--- src/rtl/branch_redirect_ctrl_if.sv ---
// Pipeline-side bundle for the branch redirect controller: ID/EX branch info in,
// fetch redirect, pipeline flushes and performance counters out.
interface branch_redirect_ctrl_if #(
  parameter int CNT_W = 32
);
  logic             stall;
  logic             id_valid;
  logic             id_branch;
  logic             id_jump;
  logic [31:0]      id_pc;
  logic [31:0]      id_target;
  logic             id_pred_taken;
  logic             ex_valid;
  logic             ex_branch;
  logic             ex_jump;
  logic             ex_jalr;
  logic             ex_taken;
  logic             ex_pred_taken;
  logic [31:0]      ex_pc;
  logic [31:0]      ex_target;
  logic             redirect_valid;
  logic [31:0]      redirect_pc;
  logic             fetch_ready;
  logic             flush_ifid;
  logic             flush_idex;
  logic [CNT_W-1:0] branch_cnt;
  logic [CNT_W-1:0] mispred_cnt;

  modport master (
    output stall, id_valid, id_branch, id_jump, id_pc, id_target,
           ex_valid, ex_branch, ex_jump, ex_jalr, ex_taken, ex_pred_taken,
           ex_pc, ex_target, fetch_ready,
    input  id_pred_taken, redirect_valid, redirect_pc, flush_ifid, flush_idex,
           branch_cnt, mispred_cnt
  );

  modport slave (
    input  stall, id_valid, id_branch, id_jump, id_pc, id_target,
           ex_valid, ex_branch, ex_jump, ex_jalr, ex_taken, ex_pred_taken,
           ex_pc, ex_target, fetch_ready,
    output id_pred_taken, redirect_valid, redirect_pc, flush_ifid, flush_idex,
           branch_cnt, mispred_cnt
  );
endinterface

--- src/rtl/branch_redirect_ctrl.sv ---
// Control-hazard sequencer: 2-bit counter prediction in ID, resolution in EX,
// PC redirect with IF/ID and ID/EX flushes held until fetch accepts them.
module branch_redirect_ctrl #(
  parameter int ENTRIES = 64,
  parameter int CNT_W   = 32
) (
  input  logic                  clk,
  input  logic                  reset,
  branch_redirect_ctrl_if.slave bus
);
  localparam int IDX_W = $clog2(ENTRIES);

  typedef enum logic {IDLE, HOLD} state_t;

  state_t           r_state;
  state_t           w_state_nxt;
  logic [1:0]       r_ctr [ENTRIES];
  logic [CNT_W-1:0] r_branch_cnt;
  logic [CNT_W-1:0] r_mispred_cnt;
  logic [31:0]      r_hold_pc;
  logic             r_hold_idex;

  logic [IDX_W-1:0] w_id_idx;
  logic [IDX_W-1:0] w_ex_idx;
  logic             w_pred;
  logic             w_idle;
  logic             w_ex_live;
  logic             w_mispred;
  logic             w_jalr;
  logic             w_ex_event;
  logic             w_id_event;
  logic [31:0]      w_event_pc;
  logic             w_latch;
  logic             w_redirect_valid;
  logic [31:0]      w_redirect_pc;
  logic             w_flush_ifid;
  logic             w_flush_idex;

  assign w_id_idx = bus.id_pc[IDX_W+1:2];
  assign w_ex_idx = bus.ex_pc[IDX_W+1:2];
  assign w_pred   = bus.id_valid & bus.id_branch & r_ctr[w_id_idx][1];

  // While holding a redirect, ID and EX carry only flushed bubbles.
  assign w_idle     = (r_state == IDLE);
  assign w_ex_live  = bus.ex_valid & ~bus.stall & w_idle;
  assign w_mispred  = w_ex_live & bus.ex_branch & (bus.ex_taken ^ bus.ex_pred_taken);
  assign w_jalr     = w_ex_live & bus.ex_jalr;
  assign w_ex_event = w_mispred | w_jalr;
  assign w_id_event = bus.id_valid & ~bus.stall & w_idle
                    & (bus.id_jump | w_pred) & ~w_ex_event;

  always_comb begin
    // NOTE: every always_comb output gets a default first so no path infers a latch.
    w_event_pc = 32'd0;
    if (w_mispred)
      w_event_pc = bus.ex_taken ? bus.ex_target : bus.ex_pc + 32'd4;
    else if (w_jalr)
      w_event_pc = {bus.ex_target[31:1], 1'b0};
    else if (w_id_event)
      w_event_pc = bus.id_target;
  end

  always_ff @(posedge clk) begin
    // NOTE: sequential state uses non-blocking assignments so all registers update together.
    if (reset) r_state <= IDLE;
    else       r_state <= w_state_nxt;
  end

  always_comb begin
    w_state_nxt      = r_state;
    w_latch          = 1'b0;
    w_redirect_valid = 1'b0;
    w_redirect_pc    = 32'd0;
    w_flush_ifid     = 1'b0;
    w_flush_idex     = 1'b0;
    case (r_state)
      IDLE: begin
        if (w_ex_event || w_id_event) begin
          w_redirect_valid = 1'b1;
          w_redirect_pc    = w_event_pc;
          w_flush_ifid     = 1'b1;
          w_flush_idex     = w_ex_event;
          if (!bus.fetch_ready) begin
            w_latch     = 1'b1;
            w_state_nxt = HOLD;
          end
        end
      end
      HOLD: begin
        w_redirect_valid = 1'b1;
        w_redirect_pc    = r_hold_pc;
        w_flush_ifid     = 1'b1;
        w_flush_idex     = r_hold_idex;
        if (bus.fetch_ready) w_state_nxt = IDLE;
      end
      default: w_state_nxt = IDLE;
    endcase
  end

  always_ff @(posedge clk) begin
    if (reset) begin
      r_hold_pc   <= 32'd0;
      r_hold_idex <= 1'b0;
    end else if (w_latch) begin
      r_hold_pc   <= w_event_pc;
      r_hold_idex <= w_ex_event;
    end
  end

  always_ff @(posedge clk) begin
    // NOTE: the counter table is flop-based and must be reset so prediction starts weakly not-taken.
    if (reset) begin
      for (int i = 0; i < ENTRIES; i++) r_ctr[i] <= 2'b01;
    end else if (w_ex_live && bus.ex_branch) begin
      if (bus.ex_taken && r_ctr[w_ex_idx] != 2'b11)
        r_ctr[w_ex_idx] <= r_ctr[w_ex_idx] + 2'b01;
      else if (!bus.ex_taken && r_ctr[w_ex_idx] != 2'b00)
        r_ctr[w_ex_idx] <= r_ctr[w_ex_idx] - 2'b01;
    end
  end

  always_ff @(posedge clk) begin
    if (reset) begin
      r_branch_cnt  <= '0;
      r_mispred_cnt <= '0;
    end else if (w_ex_live) begin
      r_branch_cnt  <= r_branch_cnt + CNT_W'(bus.ex_branch);
      r_mispred_cnt <= r_mispred_cnt + CNT_W'(w_ex_event);
    end
  end

  assign bus.id_pred_taken  = w_pred;
  assign bus.redirect_valid = w_redirect_valid;
  assign bus.redirect_pc    = w_redirect_pc;
  assign bus.flush_ifid     = w_flush_ifid;
  assign bus.flush_idex     = w_flush_idex;
  assign bus.branch_cnt     = r_branch_cnt;
  assign bus.mispred_cnt    = r_mispred_cnt;
endmodule
--- src/flat_wrapper.sv ---
// flat-port wrapper written by rule: the top's interface ports become plain ports
module branch_redirect_ctrl_flat 
#(
  parameter int ENTRIES = 64,
  parameter int CNT_W   = 32
)
  (clk, reset, bus_stall, bus_id_valid, bus_id_branch, bus_id_jump, bus_id_pc, bus_id_target, bus_ex_valid, bus_ex_branch, bus_ex_jump, bus_ex_jalr, bus_ex_taken, bus_ex_pred_taken, bus_ex_pc, bus_ex_target, bus_fetch_ready, bus_id_pred_taken, bus_redirect_valid, bus_redirect_pc, bus_flush_ifid, bus_flush_idex, bus_branch_cnt, bus_mispred_cnt);
  branch_redirect_ctrl_if #(.CNT_W(CNT_W)) bus_i ();
  input  logic clk;
  input  logic reset;
  input wire logic [$bits(bus_i.stall)-1:0] bus_stall;
  input wire logic [$bits(bus_i.id_valid)-1:0] bus_id_valid;
  input wire logic [$bits(bus_i.id_branch)-1:0] bus_id_branch;
  input wire logic [$bits(bus_i.id_jump)-1:0] bus_id_jump;
  input wire logic [$bits(bus_i.id_pc)-1:0] bus_id_pc;
  input wire logic [$bits(bus_i.id_target)-1:0] bus_id_target;
  input wire logic [$bits(bus_i.ex_valid)-1:0] bus_ex_valid;
  input wire logic [$bits(bus_i.ex_branch)-1:0] bus_ex_branch;
  input wire logic [$bits(bus_i.ex_jump)-1:0] bus_ex_jump;
  input wire logic [$bits(bus_i.ex_jalr)-1:0] bus_ex_jalr;
  input wire logic [$bits(bus_i.ex_taken)-1:0] bus_ex_taken;
  input wire logic [$bits(bus_i.ex_pred_taken)-1:0] bus_ex_pred_taken;
  input wire logic [$bits(bus_i.ex_pc)-1:0] bus_ex_pc;
  input wire logic [$bits(bus_i.ex_target)-1:0] bus_ex_target;
  input wire logic [$bits(bus_i.fetch_ready)-1:0] bus_fetch_ready;
  output wire logic [$bits(bus_i.id_pred_taken)-1:0] bus_id_pred_taken;
  output wire logic [$bits(bus_i.redirect_valid)-1:0] bus_redirect_valid;
  output wire logic [$bits(bus_i.redirect_pc)-1:0] bus_redirect_pc;
  output wire logic [$bits(bus_i.flush_ifid)-1:0] bus_flush_ifid;
  output wire logic [$bits(bus_i.flush_idex)-1:0] bus_flush_idex;
  output wire logic [$bits(bus_i.branch_cnt)-1:0] bus_branch_cnt;
  output wire logic [$bits(bus_i.mispred_cnt)-1:0] bus_mispred_cnt;
  assign bus_i.stall = bus_stall;
  assign bus_i.id_valid = bus_id_valid;
  assign bus_i.id_branch = bus_id_branch;
  assign bus_i.id_jump = bus_id_jump;
  assign bus_i.id_pc = bus_id_pc;
  assign bus_i.id_target = bus_id_target;
  assign bus_i.ex_valid = bus_ex_valid;
  assign bus_i.ex_branch = bus_ex_branch;
  assign bus_i.ex_jump = bus_ex_jump;
  assign bus_i.ex_jalr = bus_ex_jalr;
  assign bus_i.ex_taken = bus_ex_taken;
  assign bus_i.ex_pred_taken = bus_ex_pred_taken;
  assign bus_i.ex_pc = bus_ex_pc;
  assign bus_i.ex_target = bus_ex_target;
  assign bus_i.fetch_ready = bus_fetch_ready;
  assign bus_id_pred_taken = bus_i.id_pred_taken;
  assign bus_redirect_valid = bus_i.redirect_valid;
  assign bus_redirect_pc = bus_i.redirect_pc;
  assign bus_flush_ifid = bus_i.flush_ifid;
  assign bus_flush_idex = bus_i.flush_idex;
  assign bus_branch_cnt = bus_i.branch_cnt;
  assign bus_mispred_cnt = bus_i.mispred_cnt;
  branch_redirect_ctrl #(.ENTRIES(ENTRIES), .CNT_W(CNT_W)) u_core (.clk(clk), .reset(reset), .bus(bus_i));
endmodule
--- config.mk ---
export PLATFORM = ihp-sg13g2
export DESIGN_NAME = branch_redirect_ctrl_flat
export DESIGN_NICKNAME = d
export VERILOG_FILES = /design/src/rtl/branch_redirect_ctrl_if.sv /design/src/rtl/branch_redirect_ctrl.sv /design/src/flat_wrapper.sv
export SDC_FILE = /design/constraint.sdc
export NUM_CORES = 1
export LEC_CHECK = 0
export BUFFER_PORTS_ARGS = -buffer_cell sg13g2_buf_2
export CORE_MARGIN = 20
export CORE_UTILIZATION = 55
export DETAILED_ROUTE_END_ITERATION = 7
export PLACE_DENSITY = 0.78
export SLEW_MARGIN = 10
export SYNTH_ARGS = -nofsm -noshare
export SYNTH_HDL_FRONTEND = slang
export SYNTH_SLANG_ARGS = --single-unit
--- constraint.sdc ---
create_clock -name clk -period 3.9 [get_ports clk]
set_clock_uncertainty 0.1 [all_clocks]
set_input_delay 1.17 -clock clk [delete_from_list [all_inputs] [get_ports clk]]
set_output_delay 1.17 -clock clk [all_outputs]
set_load 0.01 [all_outputs]
==> results of run 1 <==
-- final timing paths --
check	end	from	slack (ps)
worst max-delay path	bus_redirect_pc[16]	bus_id_pc[3]	-400
worst min register to register	u_core.r_hold_pc[29]	u_core.r_hold_pc[29]	200
worst max register to register	u_core.r_hold_pc[7]	u_core.r_ctr[38][1]	600
worst min-delay path	u_core.r_hold_pc[29]	u_core.r_hold_pc[29]	200
-- metal layers --
metal   global-route usage  part of all wire
Metal5                   0            0.0014
Metal4              0.0338              0.11
Metal3               0.187              0.40
Metal2               0.336              0.49
-- tightest hold or removal path: cells and delay by family (launching register included) --
kind / cells / cell delay (ps)
AO/OA/AOI/OAI: 1 / 50
flip-flops: 1 / 170
AND/OR/NAND/NOR: 1 / 40
-- cells by family (layout without fill, tap and decap cells) --
logic type,after synthesis,in the layout,synth area share
AO/OA/AOI/OAI,236,236,0.0930
XOR/XNOR,77,77,0.0423
other,1,226,0.000275
buffers and inverters,206,708,0.0824
multiplexers,201,201,0.161
flip-flops,226,226,0.419
AND/OR/NAND/NOR,594,594,0.202
-- sequential cells by signal, summed over array words and instances, names as in the netlist --
register / flops
u_core.r_state: 1
u_core.bus.mispred_cnt: 32
u_core.bus.branch_cnt: 32
u_core.r_hold_idex: 1
u_core.r_hold_pc: 32
u_core.r_ctr: 128
-- final cells by class --
cell class	count	area share
tie	226	0.0485
multi-input combinational	1108	0.392
timing repair buffer	634	0.176
clock buffer	42	0.0506
inverter	32	0.00537
sequential	226	0.328
-- cells in the mapped netlist (2+ instances only) --
master | instances | area share
nand3_1 | 63 | 0.022
nand2_1 | 127 | 0.035
nand3b_1 | 14 | 0.0067
a21oi_1 | 58 | 0.020
or4_1 | 9 | 0.0049
nor3_2 | 2 | 0.0012
dfrbpq_1 | 226 | 0.42
mux4_1 | 30 | 0.043
nor2b_1 | 73 | 0.025
buf_8 | 18 | 0.016
buf_2 | 26 | 0.0089
buf_16 | 4 | 0.0069
buf_1 | 93 | 0.026
and3_2 | 5 | 0.0024
nor2b_2 | 2 | 0.00096
o21ai_1 | 114 | 0.039
or2_1 | 68 | 0.023
a21o_1 | 3 | 0.0014
xnor2_1 | 41 | 0.023
a221oi_1 | 31 | 0.017
nand4_1 | 22 | 0.0091
nor4_1 | 3 | 0.0012
nand2_2 | 2 | 0.00082
and2_1 | 17 | 0.0058
nor2_1 | 114 | 0.031
and3_1 | 9 | 0.0043
nor4_2 | 6 | 0.0049
a21oi_2 | 23 | 0.013
nor2_2 | 2 | 0.00082
nand2b_1 | 20 | 0.0069
xor2_1 | 36 | 0.020
buf_4 | 33 | 0.018
or3_1 | 9 | 0.0043
inv_1 | 30 | 0.0062
a22oi_1 | 7 | 0.0029
and4_1 | 10 | 0.0055
mux2_1 | 171 | 0.12
nor3_1 | 16 | 0.0055
-- repair_timing --
item                                    CTS  global route
pin swaps                                58            35
setup buffers                           264            36
gates resized for setup                  28            61
endpoints found under the setup margin   34            48
-- through the flow --
step                setup WS (ps)  area [sq um]
detailed placement           -385         30100
CTS                          -175         33900
finish                       -404         33800
global route                 -458         33800
floorplan                    37.8         28100
global placement             -345         30100
-- power by group through the flow --
stage | Sequential [mW] | Clock [mW] | Combinational (mW)
2_1_floorplan | 3.10 | 0 | 0.294
3_3_place_gp | 3.10 | 0 | 0.454
3_5_place_dp | 3.11 | 0 | 0.465
4_1_cts | 3.08 | 2.12 | 0.544
5_1_grt | 3.08 | 2.21 | 0.638
6_report | 3.08 | 2.12 | 0.592
==> impl_metrics.py, run 1 <==
metrics = {
    "global_routing": {
        "grt_start_max_net_pins": 9,
        "antenna_found_initial": 0,
        "grt_pass1_vias": 14300,
        "grt_pass1_wl_microns": 104000,
        "grt_overflow": 0,
        "grt_usage": 0.135,
    },
    "detailed_routing": {
        "dr_wl_metal3_microns": 27600,
        "metal4_length_microns": 7480,
        "routed_wl_microns": 68500,
        "drtPass1Iterations": 4,
        "drt-vias-per-instance": 6.22,
        "wire_per_inst_microns": 30.2,
        "drc_errors": 0,
        "postRouteAntennaNets": 0,
        "vias": 14100,
        "drt_iter0_drc": 1081,
        "metal2Wirelength_microns": 33400,
    },
    "power": {
        "switching_power_mw": 1.06,
        "p_leak_nw": 1110,
        "pwr_density_cell_mw_per_mm2": 171,
        "p_sw_frac": 0.183,
        "intPower_mw": 4.73,
        "combPwrFrac": 0.102,
        "ir_worst_vdd_mv": 7.21,
        "p_clk_frac": 0.366,
        "total_power_mw": 5.80,
        "power_frac_seq": 0.532,
    },
    "setup_path": {
        "worstSetupStartpointType": "primary input",
        "path_cells": "buf_8 > buf_4 > buf_8 > mux4_1 > nand2b_1 > o21ai_1 > a221oi_1 > buf_2 > a221oi_1 > nor3_2 > buf_8 > buf_8 > a221oi_1 > nand2_1 > buf_2",
        "path_class": "in2out",
        "critical_path_buf_inv_count": 7,
        "crit_family": "buffers and inverters",
        "cp_common_cell": "buf_8",
        "r2r_cells": 31,
        "cp_data_arrival_time_ps": 3030,
        "max_stage_delay_ps": 240,
        "endpoint_kind": "primary output",
        "required_ps": 2630,
        "critPathSlowestCell": "a221oi_1",
        "crit_cells": 15,
        "crit_fanout": 8,
    },
    "timing": {
        "tns_ps": -10040,
        "worst_pin_slew_ps": 521,
        "rsz0062_at_grt": "yes",
        "min_period_ps": 4300,
        "setup_ws_ps": -404,
        "period_share": 1.10,
        "setup_violations": 37,
        "fmax_ghz": 0.232,
        "whs_ps": 201,
        "finalMaxSlewViolations": 0,
        "final_hold_viol_count": 0,
        "maxSlewHeadroom": 0.792,
        "drv_fanout": 0,
    },
    "cells_and_area": {
        "final_common_cell": "buf_1",
        "final_cell_mix": "336 x buf_1, 245 x buf_2, 226 x dfrbpq_1, 226 x tiehi, 171 x mux2_1",
        "multiInputGateArea_sq_mm": 0.0133,
        "drive_gt1_frac": 0.179,
        "diodes": 0,
        "stdcell_count": 2268,
        "nets": 2407,
        "finalCoreUtilization": 0.717,
        "regArea_sq_mm": 0.0111,
        "nFillCells": 1979,
        "areaGrowthSynthToFinish_pct": 27.9,
    },
    "outcome": {
        "violations": "setup timing",
        "status": "complete, but fails checks",
    },
    "yosys": {
        "postSynthAreaPerCell_sq_um": 17.1,
        "syn_inst": 1541,
        "ys_ff_latch": 226,
        "ys_seq_area_frac": 0.419,
        "synth_warnings": 1,
        "synthDistinctLibCells": 42,
        "yosys_most_used_dff": "dfrbpq_1",
        "syn_area_sq_mm": 0.0264,
    },
    "floorplanning": {
        "die_h_microns": 259,
        "row_count": 57,
        "start_util": 0.560,
        "die_width_microns": 259,
        "ioPinCount": 241,
        "core_sq_mm": 0.0472,
        "die-area_sq_mm": 0.0672,
        "taps": 0,
    },
    "worst_hold_path": {
        "holdCritPathClass": "reg2reg",
        "holdPathStages": 2,
    },
    "placed_design": {
        "numPortBuffers": 213,
        "routabilityCongestion": 0.490,
        "dp.cells": 2034,
        "hpwl_microns": 46700,
    },
    "flow_run": {
        "drv_cap": 0,
    },
    "clock_network": {
        "h-tree-depth": 3,
        "cts_tree": "built",
        "cts_hold_buf": 0,
        "cts.path.max_buffers": 3,
        "cts_buffers": 38,
        "clock-sinks": 226,
        "root_buffer": "buf_8",
        "clk_pin_slew_ps": 30,
        "clk_latency_ps": 300,
    },
}
Note: power is estimated with default switching activity, not from simulation.
==> run 2: changes to the inputs <==
--- a/config.mk
+++ b/config.mk
@@ -7,9 +7,9 @@
 export LEC_CHECK = 0
 export BUFFER_PORTS_ARGS = -buffer_cell sg13g2_buf_2
 export CORE_MARGIN = 20
-export CORE_UTILIZATION = 55
+export CORE_UTILIZATION = 59
 export DETAILED_ROUTE_END_ITERATION = 7
-export PLACE_DENSITY = 0.78
+export PLACE_DENSITY = 0.83
 export SLEW_MARGIN = 10
 export SYNTH_ARGS = -nofsm -noshare
 export SYNTH_HDL_FRONTEND = slang
==> run 2 against run 1 <==
Effect of this change: clock-buffer cell count did not move; sequential power barely moved; flip-flop and latch count did not move; worst hold slack improved by 7.6 ps; final area fell by 3.3%; critical path depth did not move; combinational power fell by 9.6%; the flow still finishes with violations (setup timing); largest cell class unchanged; power fell by 1.2%; worst setup slack got worse by 120 ps; first-iteration DRC count fell by 6.7%; via count fell by 3.7%; non-clock buffer count fell by 104.
==> impl_metrics.py, run 2 (synthesis gave the netlist of run 1 again) <==
metrics = {
    "outcome": {
        "status": "complete, but fails checks",
        "violations": "setup timing",
    },
    "floorplanning": {
        "start_util": 0.602,
        "die_h_microns": 252,
        "taps": 0,
        "die-area_sq_mm": 0.0633,
        "row_count": 55,
        "core_sq_mm": 0.0439,
        "ioPinCount": 241,
        "die_width_microns": 252,
    },
    "clock_network": {
        "root_buffer": "buf_8",
        "cts.path.max_buffers": 3,
        "clock-sinks": 226,
        "clk_latency_ps": 300,
        "cts_hold_buf": 0,
        "clk_pin_slew_ps": 30,
        "cts_buffers": 38,
        "h-tree-depth": 3,
        "cts_tree": "built",
    },
    "cells_and_area": {
        "largest_reg_flops": 128,
        "areaGrowthSynthToFinish_pct": 23.8,
        "diodes": 0,
        "top_register": "u_core.r_ctr",
        "nets": 2303,
        "final_cell_mix": "248 x buf_1, 245 x buf_2, 226 x dfrbpq_1, 226 x tiehi, 170 x mux2_1",
        "finalCoreUtilization": 0.745,
        "final_common_cell": "buf_1",
        "drive_gt1_frac": 0.176,
    },
    "timing": {
        "tns_ps": -12060,
        "setup_violations": 36,
        "setup_ws_ps": -525,
        "whs_ps": 208,
        "fmax_ghz": 0.226,
        "period_share": 1.13,
        "drv_fanout": 0,
        "maxSlewHeadroom": 0.759,
        "final_hold_viol_count": 0,
        "worst_pin_slew_ps": 604,
        "rsz0062_at_grt": "yes",
        "finalMaxSlewViolations": 0,
        "min_period_ps": 4430,
    },
    "detailed_routing": {
        "vias": 13600,
        "drt_iter0_drc": 1009,
        "drt-vias-per-instance": 6.28,
        "wire_per_inst_microns": 29.9,
        "routed_wl_microns": 64700,
        "drtPass1Iterations": 4,
        "postRouteAntennaNets": 0,
        "drc_errors": 0,
    },
    "global_routing": {
        "grt_pass1_vias": 13700,
        "grt_usage": 0.132,
        "grt_overflow": 0,
        "grt_start_max_net_pins": 9,
        "grt_pass1_wl_microns": 97500,
        "antenna_found_initial": 0,
    },
    "flow_run": {
        "drv_cap": 0,
    },
    "placed_design": {
        "numPortBuffers": 213,
        "place_ws_ps": -514,
        "routabilityCongestion": 0.482,
        "hpwl_microns": 46100,
    },
    "power": {
        "ir_worst_vdd_mv": 2.23,
        "p_leak_nw": 944,
        "pwr_density_cell_mw_per_mm2": 175,
    },
    "setup_path": {
        "crit_fanout": 7,
        "endpoint_kind": "primary output",
        "required_ps": 2630,
        "path_cells": "buf_16 > buf_2 > mux4_1 > a22oi_1 > nand3_1 > buf_4 > a221oi_1 > nor3_2 > buf_8 > buf_16 > a221oi_1 > buf_2 > buf_2 > nand2_2 > buf_8",
        "cp_data_arrival_time_ps": 3160,
        "cp_common_cell": "buf_2",
        "worstSetupStartpointType": "primary input",
        "max_stage_delay_ps": 260,
        "path_class": "in2out",
        "critPathSlowestCell": "mux4_1",
    },
    "worst_hold_path": {
        "holdCritPathClass": "reg2reg",
    },
}
-- run 2: power by group --
group          switching (mW)  internal, mW
sequential            0.00952          3.07
clock                   0.710          1.40
combinational           0.302         0.233
-- run 2: final timing paths --
check / startpoint / to / slack, ps / cells after the start
setup / recovery: bus_id_pc[2] / bus_redirect_pc[9] / -530 / 15
hold / removal: u_core.r_hold_pc[24] / u_core.r_hold_pc[24] / 210 / 2
setup reg to reg: u_core.r_ctr[38][1] / u_core.r_hold_pc[9] / 480 / 31
hold reg to reg: u_core.r_hold_pc[24] / u_core.r_hold_pc[24] / 210 / 2
-- run 2: critical path: cells and delay by family --
family                 cells  cell delay [ps]
AOI/OAI and AO/OA          3              580
buffers and inverters      8              790
muxes                      1              260
and+or+nand+nor            3              350
-- run 2: final cells by class --
cell class	instances	area, sq um
inverters	32	181
flip-flops and latches	226	11100
clock buffers	42	1710
fillers	1816	11200
multi-input cells	1108	13200
tie cells	226	1640
repair buffers	530	4890
-- run 2: timing repair --
item                                    in CTS  in global routing
setup buffers                              125                 21
endpoints found under the hold margin        0                  0
endpoints found under the setup margin      34                 38
resized for setup                           20                 24
pin swaps                                   54                 26
-- run 2: per-layer routing --
layer   up-vias  track usage  wire [microns]
Metal3      785        0.186           26300
Metal5        -            0              63
Metal4       20       0.0266            6480
Metal2     6266        0.334           31900
Metal1     6520            -               -
-- run 2: stage by stage --
step / total power [mW] / std cells / instance area [sq um]
3_3_place_gp: 3.55 / 2021 / 30000
6_report: 5.72 / 2164 / 32700
4_1_cts: 5.69 / 2184 / 32700
2_1_floorplan: 3.40 / 1766 / 28100
3_5_place_dp: 3.57 / 2021 / 30000
5_1_grt: 5.85 / 2164 / 32700
==> run 3: changes to the inputs <==
--- a/config.mk
+++ b/config.mk
@@ -9,7 +9,7 @@
 export CORE_MARGIN = 20
 export CORE_UTILIZATION = 59
 export DETAILED_ROUTE_END_ITERATION = 7
-export PLACE_DENSITY = 0.83
+export PLACE_DENSITY = 0.81
 export SLEW_MARGIN = 10
 export SYNTH_ARGS = -nofsm -noshare
 export SYNTH_HDL_FRONTEND = slang
==> run 3 against run 2 <==
Effect of this change: the run still ends with setup timing unresolved; clock power is essentially flat; worst setup slack improved by 130 ps; core utilization increased by 0.64 points; worst hold slack better by 5.3 ps; final cell count rose by 1.3%; non-clock buffer count grew 29; critical path depth down 1.
==> impl_metrics.py, run 3 (synthesis gave the netlist of run 1 again) <==
metrics = {
    "detailed_routing": {
        "route.top_layer_used": "Metal5",
        "drtPass1Iterations": 5,
        "wire_per_inst_microns": 29.8,
        "metal2Wirelength_microns": 32200,
        "drt_iter0_drc": 1068,
        "drc_errors": 0,
        "postRouteAntennaNets": 0,
        "routed_wl_microns": 65300,
        "dr_wl_metal3_microns": 26200,
        "metal4_length_microns": 6770,
        "drt-vias-per-instance": 6.27,
        "vias": 13800,
    },
    "floorplanning": {
        "taps": 0,
        "start_util": 0.602,
        "row_count": 55,
        "core_sq_mm": 0.0439,
        "die_h_microns": 252,
        "die_width_microns": 252,
        "die-area_sq_mm": 0.0633,
        "ioPinCount": 241,
    },
    "cells_and_area": {
        "drive_gt1_frac": 0.177,
        "nFillCells": 1764,
        "diodes": 0,
        "stdcell_count": 2193,
        "final_cell_mix": "274 x buf_1, 247 x buf_2, 226 x dfrbpq_1, 226 x tiehi, 170 x mux2_1",
        "largest_reg_flops": 128,
        "nets": 2332,
        "top_register": "u_core.r_ctr",
        "areaGrowthSynthToFinish_pct": 24.8,
        "final_common_cell": "buf_1",
    },
    "power": {
        "pwr_density_cell_mw_per_mm2": 174,
        "p_leak_nw": 938,
        "ir_worst_vdd_mv": 4.35,
    },
    "setup_path": {
        "path_cells": "buf_16 > mux4_1 > mux2_2 > a22oi_1 > nand3b_1 > a221oi_1 > nor3_2 > buf_2 > buf_8 > buf_16 > buf_1 > a221oi_1 > nand2_1 > buf_2",
        "r2r_slack_ps": 490,
        "crit_fanout": 8,
        "critPathSlowestCell": "a221oi_1",
        "worstSetupStartpointType": "primary input",
        "required_ps": 2630,
        "path_class": "in2out",
        "max_stage_delay_ps": 270,
        "endpoint_kind": "primary output",
        "cp_data_arrival_time_ps": 3020,
    },
    "global_routing": {
        "grt_pass1_wl_microns": 97600,
        "antenna_found_initial": 0,
        "grt_usage": 0.133,
        "grt_overflow": 0,
        "grt_pass1_vias": 13500,
        "grt_start_max_net_pins": 9,
    },
    "flow_run": {
        "drv_cap": 0,
    },
    "placed_design": {
        "routabilityCongestion": 0.485,
        "numPortBuffers": 213,
        "dp.cells": 2017,
        "hpwl_microns": 46000,
    },
    "timing": {
        "setup_ws_ps": -392,
        "tns_ps": -10590,
        "worst_pin_slew_ps": 419,
        "min_period_ps": 4290,
        "fmax_ghz": 0.233,
        "finalMaxSlewViolations": 0,
        "rsz0062_at_grt": "yes",
        "drv_fanout": 0,
        "period_share": 1.10,
        "setup_violations": 36,
        "final_hold_viol_count": 0,
        "maxSlewHeadroom": 0.833,
    },
    "clock_network": {
        "cts_tree": "built",
        "root_buffer": "buf_8",
        "cts_buffers": 38,
        "clk_latency_ps": 290,
        "clock-sinks": 226,
        "cts.path.max_buffers": 3,
        "clk_pin_slew_ps": 30,
        "h-tree-depth": 3,
    },
    "worst_hold_path": {
        "holdCritPathClass": "reg2reg",
    },
    "outcome": {
        "status": "complete, but fails checks",
        "violations": "setup timing",
    },
}
[run 3: cell count changes in the layout (fill, tap and decap cells not counted), moves of 2 or more]
cell	change
buf_8	+7
buf_2	+2
buf_1	+26
a21oi_1	-4
nand2_1	-4
a21oi_2	+4
buf_4	-5
nand2_2	+4
[run 3: path summary, 6_finish.rpt]
check	end	start	cells past startpoint
worst max-delay path	bus_redirect_pc[9]	bus_id_pc[2]	14
worst min-delay path	u_core.r_hold_pc[29]	u_core.r_hold_pc[29]	2
worst max register to register	u_core.r_hold_pc[26]	u_core.r_ctr[38][1]	31
worst min register to register	u_core.r_hold_pc[29]	u_core.r_hold_pc[29]	2
[run 3: through the flow]
| step | hold slack [ps] | power (mW) | instance area [sq um] | worst slack (ps) | utilization |
|---|---|---|---|---|---|
| 2_1_floorplan | 172 | 3.40 | 28100 | 37.8 | - |
| 3_3_place_gp | 183 | 3.55 | 29900 | -289 | 0.682 |
| 3_5_place_dp | 190 | 3.56 | 29900 | -376 | 0.682 |
| 4_1_cts | 198 | 5.70 | 32900 | -217 | 0.749 |
| 5_1_grt | 222 | 5.87 | 33000 | -463 | 0.751 |
| 6_report | 214 | 5.74 | 33000 | -392 | 0.751 |
[run 3: repair_timing]
item                       4_1_cts  5_1_grt
cloned                           0        0
setup buffers                  155       53
setup endpoints to repair       34       40
pin swaps                       44       41
resized for setup               19       41
hold endpoints to repair         0        0
hold buffers                     0        0
[run 3: worst max-delay path, delay by kind of cell]
kind                   cells  cell delay, ps
buffers and inverters      6             500
AO/OA/AOI/OAI              3             580
multiplexers               2             410
AND/OR/NAND/NOR            3             350
[run 3: final cells by class]
type	instances	area (sq um)	share of cell area
clock buffer	42	1710	0.0518
inverter	32	181	0.00550
multi-input combinational	1108	13200	0.401
sequential	226	11100	0.336
tie	226	1640	0.0497
timing repair buffer	559	5140	0.156
[run 3: layer usage]
| layer | GRT usage | vias up |
|---|---|---|
| Metal2 | 0.335 | 6249 |
| Metal1 | - | 6590 |
| Metal5 | 0 | - |
| Metal4 | 0.0255 | 12 |
| Metal3 | 0.188 | 906 |
[run 3: where the power goes]
group / internal (mW) / total (mW) / switching, mW
Combinational: 0.239 / 0.545 / 0.306
Sequential: 3.07 / 3.08 / 0.00931
Clock: 1.40 / 2.11 / 0.715
